`src/rtl/ble_packet_deframer.sv`:
```
// BLE bit-level deframer: access-address search with Hamming tolerance,
// dewhitening, LSB-first byte assembly and header/payload/CRC framing.
module ble_packet_deframer #(
  parameter logic [31:0] ACCESS_ADDR = 32'h8E89BED6,
  parameter int          MAX_ERR     = 0,
  parameter int          CRC_BYTES   = 3
) (
  input  logic       clk,
  input  logic       rst,
  input  logic       enable,
  input  logic       update,
  input  logic       data,
  input  logic [5:0] chan,
  input  logic       whiten_en,
  output logic [7:0] byte_out,
  output logic       byte_valid,
  output logic [8:0] byte_idx,
  output logic [7:0] pkt_len,
  output logic       aa_match,
  output logic       pkt_done,
  output logic       busy
);

  localparam logic [1:0] S_SEARCH  = 2'd0;
  localparam logic [1:0] S_HEADER  = 2'd1;
  localparam logic [1:0] S_PAYLOAD = 2'd2;

  logic [1:0]  state_q, state_d;
  logic        update_q, update_d;
  logic [31:0] sr_q, sr_d;
  logic [5:0]  fill_q, fill_d;
  logic        hit_q, hit_d;
  logic [6:0]  lfsr_q, lfsr_d;
  logic [7:0]  shreg_q, shreg_d;
  logic [2:0]  bcnt_q, bcnt_d;
  logic [8:0]  byte_cnt_q, byte_cnt_d;
  logic [7:0]  byte_out_q, byte_out_d;
  logic        byte_valid_q, byte_valid_d;
  logic [8:0]  byte_idx_q, byte_idx_d;
  logic [7:0]  pkt_len_q, pkt_len_d;
  logic        aa_match_q, aa_match_d;
  logic        pkt_done_q, pkt_done_d;

  logic        bit_ev;
  logic        hit_go;
  logic        in_frame;
  logic [31:0] diff;
  logic [5:0]  errs;
  logic        aa_hit;
  logic [6:0]  seed;
  logic [6:0]  lfsr_b;
  logic [6:0]  lfsr_n;
  logic [7:0]  shreg_b;
  logic [7:0]  shreg_n;
  logic [2:0]  bcnt_b;
  logic [8:0]  byte_cnt_b;
  logic        w;
  logic        dbit;
  logic [7:0]  len_n;
  logic [8:0]  n_last;

  assign bit_ev = update & ~update_q;
  assign seed   = {1'b1, chan};
  assign diff   = sr_q ^ ACCESS_ADDR;

  always_comb begin
    errs = '0;
    for (int i = 0; i < 32; i++) begin
      errs = errs + {5'd0, diff[i]};
    end
  end

  assign aa_hit = (fill_q == 6'd32) && (errs <= 6'(MAX_ERR));

  // A bit landing on the match cycle is the first header bit, seeded directly.
  assign hit_go   = (state_q == S_SEARCH) & hit_q;
  assign in_frame = (state_q != S_SEARCH) | hit_go;

  assign lfsr_b     = hit_go ? seed : lfsr_q;
  assign shreg_b    = hit_go ? 8'd0 : shreg_q;
  assign bcnt_b     = hit_go ? 3'd0 : bcnt_q;
  assign byte_cnt_b = hit_go ? 9'd0 : byte_cnt_q;

  assign w       = lfsr_b[0];
  assign lfsr_n  = {w, lfsr_b[6:4], lfsr_b[3] ^ w, lfsr_b[2:1]};
  assign dbit    = data ^ (w & whiten_en);
  assign shreg_n = {dbit, shreg_b[7:1]};

  // Last byte index uses the length byte itself when it is the byte closing.
  assign len_n  = (byte_cnt_b == 9'd1) ? shreg_n : pkt_len_q;
  assign n_last = 9'd1 + {1'b0, len_n} + 9'(CRC_BYTES);

  always_comb begin
    state_d      = state_q;
    update_d     = update;
    sr_d         = sr_q;
    fill_d       = fill_q;
    hit_d        = 1'b0;
    lfsr_d       = lfsr_q;
    shreg_d      = shreg_q;
    bcnt_d       = bcnt_q;
    byte_cnt_d   = byte_cnt_q;
    byte_out_d   = byte_out_q;
    byte_valid_d = 1'b0;
    byte_idx_d   = byte_idx_q;
    pkt_len_d    = pkt_len_q;
    aa_match_d   = 1'b0;
    pkt_done_d   = 1'b0;

    if (!enable) begin
      state_d    = S_SEARCH;
      update_d   = 1'b0;
      sr_d       = '0;
      fill_d     = '0;
      lfsr_d     = '0;
      shreg_d    = '0;
      bcnt_d     = '0;
      byte_cnt_d = '0;
    end else begin
      hit_d = (state_q == S_SEARCH) & aa_hit & ~hit_go;

      if (hit_go) begin
        state_d    = S_HEADER;
        aa_match_d = 1'b1;
        lfsr_d     = seed;
        shreg_d    = '0;
        bcnt_d     = '0;
        byte_cnt_d = '0;
      end

      if ((state_q == S_SEARCH) && !hit_go && bit_ev) begin
        sr_d = {data, sr_q[31:1]};
        if (fill_q != 6'd32) begin
          fill_d = fill_q + 6'd1;
        end
      end

      if (in_frame && bit_ev) begin
        lfsr_d  = lfsr_n;
        shreg_d = shreg_n;
        bcnt_d  = bcnt_b + 3'd1;
        if (bcnt_b == 3'd7) begin
          byte_out_d   = shreg_n;
          byte_valid_d = 1'b1;
          byte_idx_d   = byte_cnt_b;
          byte_cnt_d   = byte_cnt_b + 9'd1;
          if (byte_cnt_b == 9'd1) begin
            pkt_len_d = shreg_n;
          end
          if (byte_cnt_b == n_last) begin
            pkt_done_d = 1'b1;
            state_d    = S_SEARCH;
            sr_d       = '0;
            fill_d     = '0;
          end else if (byte_cnt_b == 9'd1) begin
            state_d = S_PAYLOAD;
          end
        end
      end
    end
  end

  always_ff @(posedge clk or negedge rst) begin
    if (!rst) begin
      state_q      <= S_SEARCH;
      update_q     <= 1'b0;
      sr_q         <= '0;
      fill_q       <= '0;
      hit_q        <= 1'b0;
      lfsr_q       <= '0;
      shreg_q      <= '0;
      bcnt_q       <= '0;
      byte_cnt_q   <= '0;
      byte_out_q   <= '0;
      byte_valid_q <= 1'b0;
      byte_idx_q   <= '0;
      pkt_len_q    <= '0;
      aa_match_q   <= 1'b0;
      pkt_done_q   <= 1'b0;
    end else begin
      state_q      <= state_d;
      update_q     <= update_d;
      sr_q         <= sr_d;
      fill_q       <= fill_d;
      hit_q        <= hit_d;
      lfsr_q       <= lfsr_d;
      shreg_q      <= shreg_d;
      bcnt_q       <= bcnt_d;
      byte_cnt_q   <= byte_cnt_d;
      byte_out_q   <= byte_out_d;
      byte_valid_q <= byte_valid_d;
      byte_idx_q   <= byte_idx_d;
      pkt_len_q    <= pkt_len_d;
      aa_match_q   <= aa_match_d;
      pkt_done_q   <= pkt_done_d;
    end
  end

  assign byte_out   = byte_out_q;
  assign byte_valid = byte_valid_q;
  assign byte_idx   = byte_idx_q;
  assign pkt_len    = pkt_len_q;
  assign aa_match   = aa_match_q;
  assign pkt_done   = pkt_done_q;
  assign busy       = (state_q != S_SEARCH);

endmodule

```
`config.mk`:
```
export PLATFORM = ihp-sg13g2
export DESIGN_NAME = ble_packet_deframer
export DESIGN_NICKNAME = d
export VERILOG_FILES = /design/src/rtl/ble_packet_deframer.sv
export SDC_FILE = /design/constraint.sdc
export NUM_CORES = 1
export LEC_CHECK = 0
export ABC_CLOCK_PERIOD_IN_PS = 4990
export CORE_AREA = 35 35 155 158
export CTS_BUF_LIST = sg13g2_buf_8 sg13g2_buf_16
export CTS_CLUSTER_SIZE = 4
export DETAILED_ROUTE_END_ITERATION = 10
export DIE_AREA = 0 0 190 193
export DONT_BUFFER_PORTS = 1
export MAX_ROUTING_LAYER = Metal4
export PLACE_DENSITY = 0.86
export SLEW_MARGIN = 20
export SYNTH_ARGS = -nofsm -noshare
export SYNTH_HDL_FRONTEND = slang
export SYNTH_SLANG_ARGS = --single-unit
```
`constraint.sdc`:
```
create_clock -name clk -period 4.99 [get_ports clk]
set_clock_uncertainty 0.15 [all_clocks]
set_input_delay 0.499 -clock clk [delete_from_list [all_inputs] [get_ports clk]]
set_output_delay 0.499 -clock clk [all_outputs]
set_load 0.005 [all_outputs]
```
After elaboration in Yosys (flattened, before gate mapping)

Index checks and enable logic that the tools add are counted.

Input port bits: 12
Register bits: 96
Logic and storage cells: 118
Output and inout port bits: 29

Add/sub/neg operators: 36
Equal/unequal tests: 5
Magnitude comparators: 1
Multiplexer cells: 42
Reduce and logical (&&, ||, !) cells: 8
Bitwise logic cells: 11

Operator list:

| cell                                                           | count |
|---|---|
| 2-to-1 mux 32 bit                                              | 5 |
| adder 6 x 1 -> 6 bit                                           | 26 |
| 2-to-1 mux 6 bit                                               | 6 |
| 2-to-1 mux 9 bit                                               | 4 |
| 2-to-1 mux 8 bit                                               | 4 |
| 2-to-1 mux 7 bit                                               | 3 |
| inverter 18 bit                                                | 1 |
| 2-to-1 mux 2 bit                                               | 6 |
| 2-to-1 mux 1 bit                                               | 11 |
| adder 1 x 8 -> 9 bit, first input constant                     | 1 |
| adder 9 x 1 -> 9 bit, second input constant                    | 1 |
| adder 9 x 2 -> 9 bit, second input constant                    | 1 |
| equality test 9 x 1 -> 1 bit, second input constant            | 1 |
| equality test 9 bit                                            | 1 |
| 2-to-1 mux 3 bit                                               | 3 |
| adder 5 x 1 -> 6 bit                                           | 1 |
| adder 6 x 1 -> 6 bit, second input constant                    | 1 |
| equality test 6 bit, second input constant                     | 1 |
| less-or-equal comparator 6 x 1 -> 1 bit, second input constant | 1 |
| inequality test 6 bit, second input constant                   | 1 |
| adder 4 x 1 -> 5 bit                                           | 1 |
| AND 1 bit                                                      | 5 |
| adder 3 x 1 -> 4 bit                                           | 1 |
| logical AND 1 bit                                              | 4 |
| 11 further kinds                                               | 13 |

Depth between registers and ports, before layout

Gate-level depths: netlist of the first run.

Depth after elaboration: 37
Depth in mapped cells: 11
Depth with buffers taken out: 8

Worst setup path after synthesis of the first run

Ideal clock, no wire load.

Path type: in2reg
From: in update
To: reg byte_cnt_q[8]
Stages on the path: 9
Data arrival time: 1,627 ps
Path slack: 3,091 ps
Cells stage by stage: nor2b_1 > and4_1 > buf_1 > and3_1 > buf_1 > and4_1 > nand3_1 > xor2_1 > nor2_1

Cells in the longest elaborated chain, start to end: 4

Ends and longest elaborated chain:

| what                 | RTL line | source |
|---|---|---|
| from (decl)          | 11       | `input logic update,` |
| AND 1 bit            | 62       | `assign bit_ev = update & ~update_q;` |
| logical AND 1 bit    | 138      | `if (in_frame && bit_ev) begin` |
| 2-to-1 mux 9 bit     | 138      |  |
| 2-to-1 mux 9 bit     | 110      | `if (!enable) begin` |
| via byte_cnt_d[8]    | 36       | `logic [8:0] byte_cnt_q, byte_cnt_d;` |
| to (signal assigned) | 189      | `byte_cnt_q <= byte_cnt_d;` |
| to (decl)            | 36       |  |

The timed path passes the listed nets, and every way through them passes these cells.
A chain may end at the register's enable or synchronous reset.

Final worst setup path of the first run

From: reg state_q[0]
To: reg sr_q[10]

Cells in the longest elaborated chain, start to end: 13
Elaborated cells between the ends (all ways): 25
Classes of those cells: 2 x add/sub; 3 x eq/ne; 10 x mux; 4 x bitwise; 6 x reduce/logical

Ends and longest elaborated chain:

| what                                                                          | RTL line | source |
|---|---|---|
| from (decl)                                                                   | 28       | `logic [1:0] state_q, state_d;` |
| from (signal assigned)                                                        | 181      | `state_q <= state_d;` |
| parallel branches: the longest is 11 deep, another holds adder 1 x 8 -> 9 bit | --       |  |
| 2-to-1 mux 32 bit *                                                           | 138      |  |
| 2-to-1 mux 32 bit *                                                           | 110      |  |
| via sr_d[10]                                                                  | 30       | `logic [31:0] sr_q, sr_d;` |
| to (signal assigned)                                                          | 183      | `sr_q <= sr_d;` |
| to (decl)                                                                     | 30       |  |

Mark *: on every way through the listed nets, which the timed path passes. The select of a mux whose other input is x is not followed.

==> results.md, run 1 <==
* CTS tree: done
* Worst relative slew slack at 78.9%
* Setup TNS at 0 ns
* Cells after Synth at 544
* Top-area cell type share of the netlist area at 49.8%
* Congestion Overflow GR at 0
* Vias at 4037
* Die H at 193 microns
* Hold_buf cts at 0
* Metal3 Use GR at 10.1%
* Net count of the finished layout at 564
* Outcome: finished with violations
* Htree depth at 4
* Clock Tree Root: buf_8
* Seq/Total Area, Yosys at 49.8%
* Metal4 usage at 0.0120%
* Most frequent cell after synthesis: nand2_1
* Area growth, synth to finish at 4.96%
* Required time of the critical path at 4.99 ns
* Pwr dens at 178 nW/um^2
* GR Util Metal2 at 15.7%
* Endpoints failing setup at 0
* Routed Antenna Nets at 0
* Num CTS Buffers at 17
* Max Slew Vio Count at 0
* Routed wire per std cell at 31.7 microns
* Top achievable clock speed at 430 MHz
* Endpoint class of the critical path: flip-flop
* Commonest cells in the synthesized netlist: nand2_1, dfrbpq_1, a21oi_1
* Maximum vdd drop at 3060 uV
* Slew @ Worst Pin at 0.529 ns
* TritonRoute pass-1 iters at 5
* Minimum clock period at 2.32 ns
* Worst skew pair latency at 0.30 ns
* Hold Vio Cnt, Final at 0
* CTS sink cnt at 96
* IO Count at 41
* Initial antenna violation count at 0
* Distinct cell type count after synthesis at 35
* Most Used Layer, Global Route: Metal2
* Area of the core at 14000 sq um
* Pleak at 0.325 uW
* Mean Syn Cell Area at 17.3 sq um
* Die area at 36700 sq um
* Pin count of the biggest net entering global routing at 97
* Pins over their fanout limit at 1
* Maxcap violations at 0
* Clk slew on worst S/H paths at 0.03 ns
* Row count at 31
* Synth area leaders: dfrbpq_1, nand2_1, mux2_1
* Via density at 7.34
* Number of port buffers at 0
* Setup Crit Path Kind: flip-flop to flip-flop
* Die X at 190 microns
* Synth Flop Type: dfrbpq_1
* Mapped cell area at 9430 sq um
* Power Total at 1760 uW
* Clk buf depth at 2
* Dpl hpwl at 11.9 mm
* Worst Hold Class: primary input to flip-flop
* Crit path max fanout at 8
* Yosys warnings at 1
* Post-CTS Setup Inserts at 0
* Yosys top cell by area: dfrbpq_1
* Worst Path Arrival at 2.32 ns
* Fin crit share at 46.6%
* Total Wirelength at 17.4 mm
* Ratio of cells with drive above 1 in the final layout at 4.91%
* Routability congestion estimate at 0.612
* Vias in the first global route at 3999
* Initial Util at 67.4%
* Ant diodes at 0
* Setup crit start kind: flip-flop
* FF+latch count, synth at 96
* First-pass GRT wire length at 27.2 mm
* Failing checks: max-fanout violations
* RSZ-0062 raised after global routing: no
* # Taps at 0
* Total Routing Usage GR at 8.75%
* Initial DRC Count at 273
* Synthesized net count at 556
* Remaining DRCs at 0
* Post-cts sizing count at 0
==> cells in the final DEF, fill, tap and decap left out, types with 3 or more instances in the layout <==
| cell type | netlist | final |
|---|---|---|
| nand2_1 | 99 | 99 |
| dfrbpq_1 | 96 | 96 |
| a21oi_1 | 59 | 59 |
| o21ai_1 | 40 | 40 |
| mux2_1 | 36 | 36 |
| buf_1 | 23 | 30 |
| and2_1 | 22 | 22 |
| nor2_1 | 20 | 20 |
| xnor2_1 | 16 | 16 |
| buf_16 | 0 | 16 |
| nand3_1 | 15 | 15 |
| inv_1 | 13 | 13 |
| nand4_1 | 12 | 12 |
| xor2_1 | 11 | 11 |
| nor2b_1 | 9 | 9 |
| nor4_1 | 8 | 8 |
| a21o_1 | 5 | 5 |
| a221oi_1 | 5 | 5 |
| mux4_1 | 5 | 5 |
| and4_1 | 4 | 4 |
| and3_1 | 4 | 4 |
| or2_1 | 3 | 3 |
| a22oi_1 | 3 | 3 |
==> layout make-up <==
cell class / count / area, sq um
fillers: 590 / 4100
inverters: 15 / 85.3
repair buffers: 30 / 218
multi-input cells: 392 / 4150
flip-flops and latches: 96 / 4700
clock buffers: 17 / 749
==> power by group <==
part / total [uW] / switching (uW) / internal, uW
clock: 701 / 221 / 479
combinational: 19.0 / 8.96 / 9.95
sequential: 1040 / 1.68 / 1040
==> state kept, by name, summed over array words and instances, names as in the netlist <==
| register | count |
|---|---|
| aa_match | 1 |
| sr_q | 32 |
| shreg_q | 7 |
| pkt_done | 1 |
| byte_out | 8 |
| pkt_len | 8 |
| byte_idx | 9 |
| bcnt_q | 3 |
| lfsr_q | 7 |
| update_q | 1 |
| state_q | 2 |
| fill_q | 6 |
| hit_q | 1 |
| byte_valid | 1 |
| byte_cnt_q | 9 |
==> cell families after synthesis <==
family | after synthesis | synth area share, %
multiplexers | 42 | 9.15
AO/OA/AOI/OAI | 112 | 11.3
AND/OR/NAND/NOR | 211 | 19.3
flip-flops | 96 | 49.8
XOR/XNOR | 27 | 4.15
buffers and inverters | 56 | 6.19
==> worst paths after layout <==
check / from / end / slack, ns / depth (start not counted)
max: state_q[0] / sr_q[10] / 2.67 / 11
min: update / update_q / 0.15 / 1
max reg2reg: state_q[0] / sr_q[10] / 2.67 / 11
min reg2reg: byte_idx[0] / byte_idx[0] / 0.15 / 2
max in group asynchronous: rst / lfsr_q[0] / 4.43 / 0
min in group asynchronous: rst / sr_q[7] / 0.17 / 0
==> stage by stage <==
stage / setup slack [ns] / instance area [sq um] / hold slack, ns / cells / util, %
6_report: 2.67 / 9900 / 0.148 / 550 / 70.7
3_3_place_gp: 2.78 / 9150 / 0.152 / 533 / 65.4
5_1_grt: 2.50 / 9900 / 0.132 / 550 / 70.7
2_1_floorplan: 3.09 / 9430 / 0.120 / 544 / -
4_1_cts: 2.70 / 9900 / 0.136 / 550 / 70.7
3_5_place_dp: 2.68 / 9150 / 0.157 / 533 / 65.4
==> critical path: stages, from the launching register on <==
cell and delay (ns):
dfrbpq_1 0.18, nor2_2 0.16, inv_2 0.10, buf_1 0.16
o21ai_1 0.15, a21o_1 0.15, nand4_1 0.13, a221oi_1 0.16
and4_1 0.29, buf_1 0.20, buf_1 0.21, a21oi_1 0.13
==> layer usage <==
metal | vias to the layer above | wire (microns)
Metal4 | 0 | 970
Metal1 | 1962 | -
Metal3 | 166 | 7970
Metal5 | - | 0
Metal2 | 1909 | 8500
Power figures use the tool's default switching activity.
==> inputs of run 2 (changes only) <==
ABC_CLOCK_PERIOD_IN_PS = 1900   (was 4990)
CORE_AREA = 35 35 166 169   (was 35 35 155 158)
DIE_AREA = 0 0 201 204   (was 0 0 190 193)
PLACE_DENSITY = 0.77   (was 0.86)
clock period = 1.9 ns   (was 4.99 ns; I/O delays follow)
==> results.md, run 2 (same netlist as run 1, synthesis figures left out) <==
* CTS sink cnt at 96 (unchanged)
* Vias in the first global route at 4112 (was 3999)
* Total Wirelength at 18.3 mm (was 17.4 mm)
* Routed wire per std cell at 29.5 microns (was 31.7 microns)
* Area after DPL at 9490 sq um (was 9150 sq um)
* Net count of the finished layout at 633 (was 564)
* Failing checks: negative hold slack, max-fanout violations (was max-fanout violations)
* Fin crit share at 96.2% (was 46.6%)
* CP bufs+invs at 2 (was 4)
* Row count at 34 (was 31)
* Worst Hold Class: primary input to async pin (was primary input to flip-flop)
* Switching fraction of total power at 13.7% (was 13.1%)
* Non-Filler Instances at 619 (was 550)
* Cell Count Post-Placement at 568 (was 533)
* Minimum clock period at 1.83 ns (was 2.32 ns)
* Htree depth at 4 (unchanged)
* Die H at 204 microns (was 193 microns)
* Worst relative slew slack at 87.3% (was 78.9%)
* Ant diodes at 0 (unchanged)
* Worst Path Arrival at 1.84 ns (was 2.32 ns)
* Via density at 6.82 (was 7.34)
* Maximum vdd drop at 4990 uV (was 3060 uV)
* Critical-path top delay cell: dfrbpq_1 (was and4_1)
* Worst r2r path cells at 9 (was 11)
* Sequential share of power at 58.5% (was 59.2%)
* Max FFs per register at 32 (unchanged)
* Vias at 4223 (was 4037)
* Routed Antenna Nets at 0 (unchanged)
* Most frequent cells in the layout: nand2_1, dfrbpq_1, buf_1 (was nand2_1, dfrbpq_1, a21oi_1)
* Endpoint class of the critical path: flip-flop (unchanged)
* Slew @ Worst Pin at 0.319 ns (was 0.529 ns)
* Dpl hpwl at 12.5 mm (was 11.9 mm)
* Design internal power at 4040 uW (was 1530 uW)
* Commonest non-fill, non-tap cell in the layout: nand2_1 (unchanged)
* Routability congestion estimate at 0.636 (was 0.612)
* Max Slew Vio Count at 0 (unchanged)
* Clock share of power at 39.2% (was 39.7%)
* Pwr dens at 432 nW/um^2 (was 178 nW/um^2)
* Initial DRC Count at 234 (was 273)
* # Taps at 0 (unchanged)
* RSZ-0062 raised after global routing: yes (was no)
* Biggest register: sr_q (unchanged)
* Pins over their fanout limit at 3 (was 1)
* Ratio of cells with drive above 1 in the final layout at 9.05% (was 4.91%)
* Die X at 201 microns (was 190 microns)
* Worst path most repeated cell: a21oi_1 (was buf_1)
* Endpoints failing setup at 0 (unchanged)
* Top Family by Delay on Critical Path: simple AND/OR/NAND/NOR gates (was buffers and inverters)
* Maxcap violations at 0 (unchanged)
* Num CTS Buffers at 17 (unchanged)
* Hold Vio Cnt, Final at 21 (was 0)
* Switching Power at 640 uW (was 232 uW)
* Initial antenna violation count at 0 (unchanged)
* Setup Crit Path Kind: flip-flop to flip-flop (unchanged)
* IO Count at 41 (unchanged)
* Clk buf depth at 2 (unchanged)
* Outcome: finished with violations (unchanged)
* Die area at 41000 sq um (was 36700 sq um)
* Crit path max fanout at 8 (unchanged)
* WHS at -0.0130 ns (was 0.148 ns)
* CTS tree: done (unchanged)
* Crit path depth at 9 (was 11)
* CP max stage delay at 0.28 ns (was 0.29 ns)
* Total Routing Usage GR at 7.97% (was 8.75%)
* First-pass GRT wire length at 27.8 mm (was 27.2 mm)
* Area of the core at 16800 sq um (was 14000 sq um)
* TritonRoute pass-1 iters at 4 (was 5)
* Top achievable clock speed at 547 MHz (was 430 MHz)
* Pleak at 0.452 uW (was 0.325 uW)
* Design Area, Final at 10800 sq um (was 9900 sq um)
* Area growth, synth to finish at 14.8% (was 4.96%)
* Required time of the critical path at 1.92 ns (was 4.99 ns)
* Clk slew on worst S/H paths at 0.03 ns (about the same)
* Remaining DRCs at 0 (unchanged)
* Number of port buffers at 0 (unchanged)
* Gate power share at 2.4% (was 1.1%)
* Worst skew pair latency at 0.30 ns (about the same)
* Congestion Overflow GR at 0 (unchanged)
* Setup crit start kind: flip-flop (unchanged)
* Pin count of the biggest net entering global routing at 97 (unchanged)
* Clock Tree Root: buf_8 (unchanged)
* Initial Util at 56.2% (was 67.4%)
* Sequence of cells on the critical path: and2_1 -> nand4_1 -> or2_1 -> a21oi_1 -> nor4_2 -> nor3_2 -> buf_8 -> buf_1 -> a21oi_1 (was nor2_2 -> inv_2 -> buf_1 -> o21ai_1 -> a21o_1 -> nand4_1 -> a221oi_1 -> and4_1 -> buf_1 -> buf_1 -> a21oi_1)
[run 2: power by group through the flow]
| stage | combinational (uW) | sequential [uW] | clock [uW] |
|---|---|---|---|
| 6_report | 110 | 2740 | 1830 |
| 5_1_grt | 117 | 2740 | 1930 |
| 4_1_cts | 67.0 | 2740 | 1850 |
| 3_5_place_dp | 51.7 | 2760 | 0 |
| 3_3_place_gp | 50.6 | 2760 | 0 |
| 2_1_floorplan | 52.8 | 2770 | 0 |
[run 2: worst reg2reg max path, stage delays in order, from the launching register on]
cell,delay [ns]
dfrbpq_1,0.28
and2_1,0.19
nand4_1,0.20
or2_1,0.16
a21oi_1,0.10
nor4_2,0.08
nor3_2,0.16
buf_8,0.13
buf_1,0.14
a21oi_1,0.09
[run 2: final timing paths]
path	startpoint	to	slack (ns)
hold / removal	rst	sr_q[1]	-0.01
setup / recovery	pkt_len[3]	sr_q[17]	0.07
max in group asynchronous	rst	fill_q[0]	1.54
setup reg to reg	pkt_len[3]	sr_q[17]	0.07
hold reg to reg	byte_idx[3]	byte_idx[3]	0.15
min in group clk	chan[1]	lfsr_q[0]	0.02
[run 2: cell type report]
type | instances | area, sq um
repair buffers | 99 | 1100
inverters | 15 | 85.3
multi-input cells | 392 | 4200
clock buffers | 17 | 749
flip-flops and latches | 96 | 4710
fillers | 784 | 5940
[run 2: timing repair]
item                                    in CTS  in global routing
endpoints found under the setup margin       0                 41
gates resized for setup                      0                 15
setup buffers                                0                  5
hold endpoints to repair                   143                 42
hold buffers                                19                  3
[run 2: stage by stage]
step / setup slack, ns / total power, uW / hold slack (ns) / setup TNS (ns) / util [%]
after floorplan: 0.234 / 2820 / 0.120 / 0 / -
after global placement: 0.103 / 2810 / 0.134 / 0 / 56.6
after detailed placement: 0.0202 / 2820 / 0.138 / 0 / 56.6
after CTS: 0.00517 / 4660 / -0.101 / 0 / 62.9
after global routing: -0.0373 / 4780 / 0.00879 / -0.297 / 64.6
final: 0.0726 / 4680 / -0.0130 / 0 / 64.6
[run 2: per-layer routing]
| layer | vias up | wire length (microns) | global-route usage, % |
|---|---|---|---|
| Metal1 | 2100 | - | - |
| Metal3 | 156 | 7850 | 9.15 |
| Metal5 | - | 0 | - |
| Metal4 | 0 | 797 | 0.0316 |
| Metal2 | 1967 | 9600 | 14.4 |
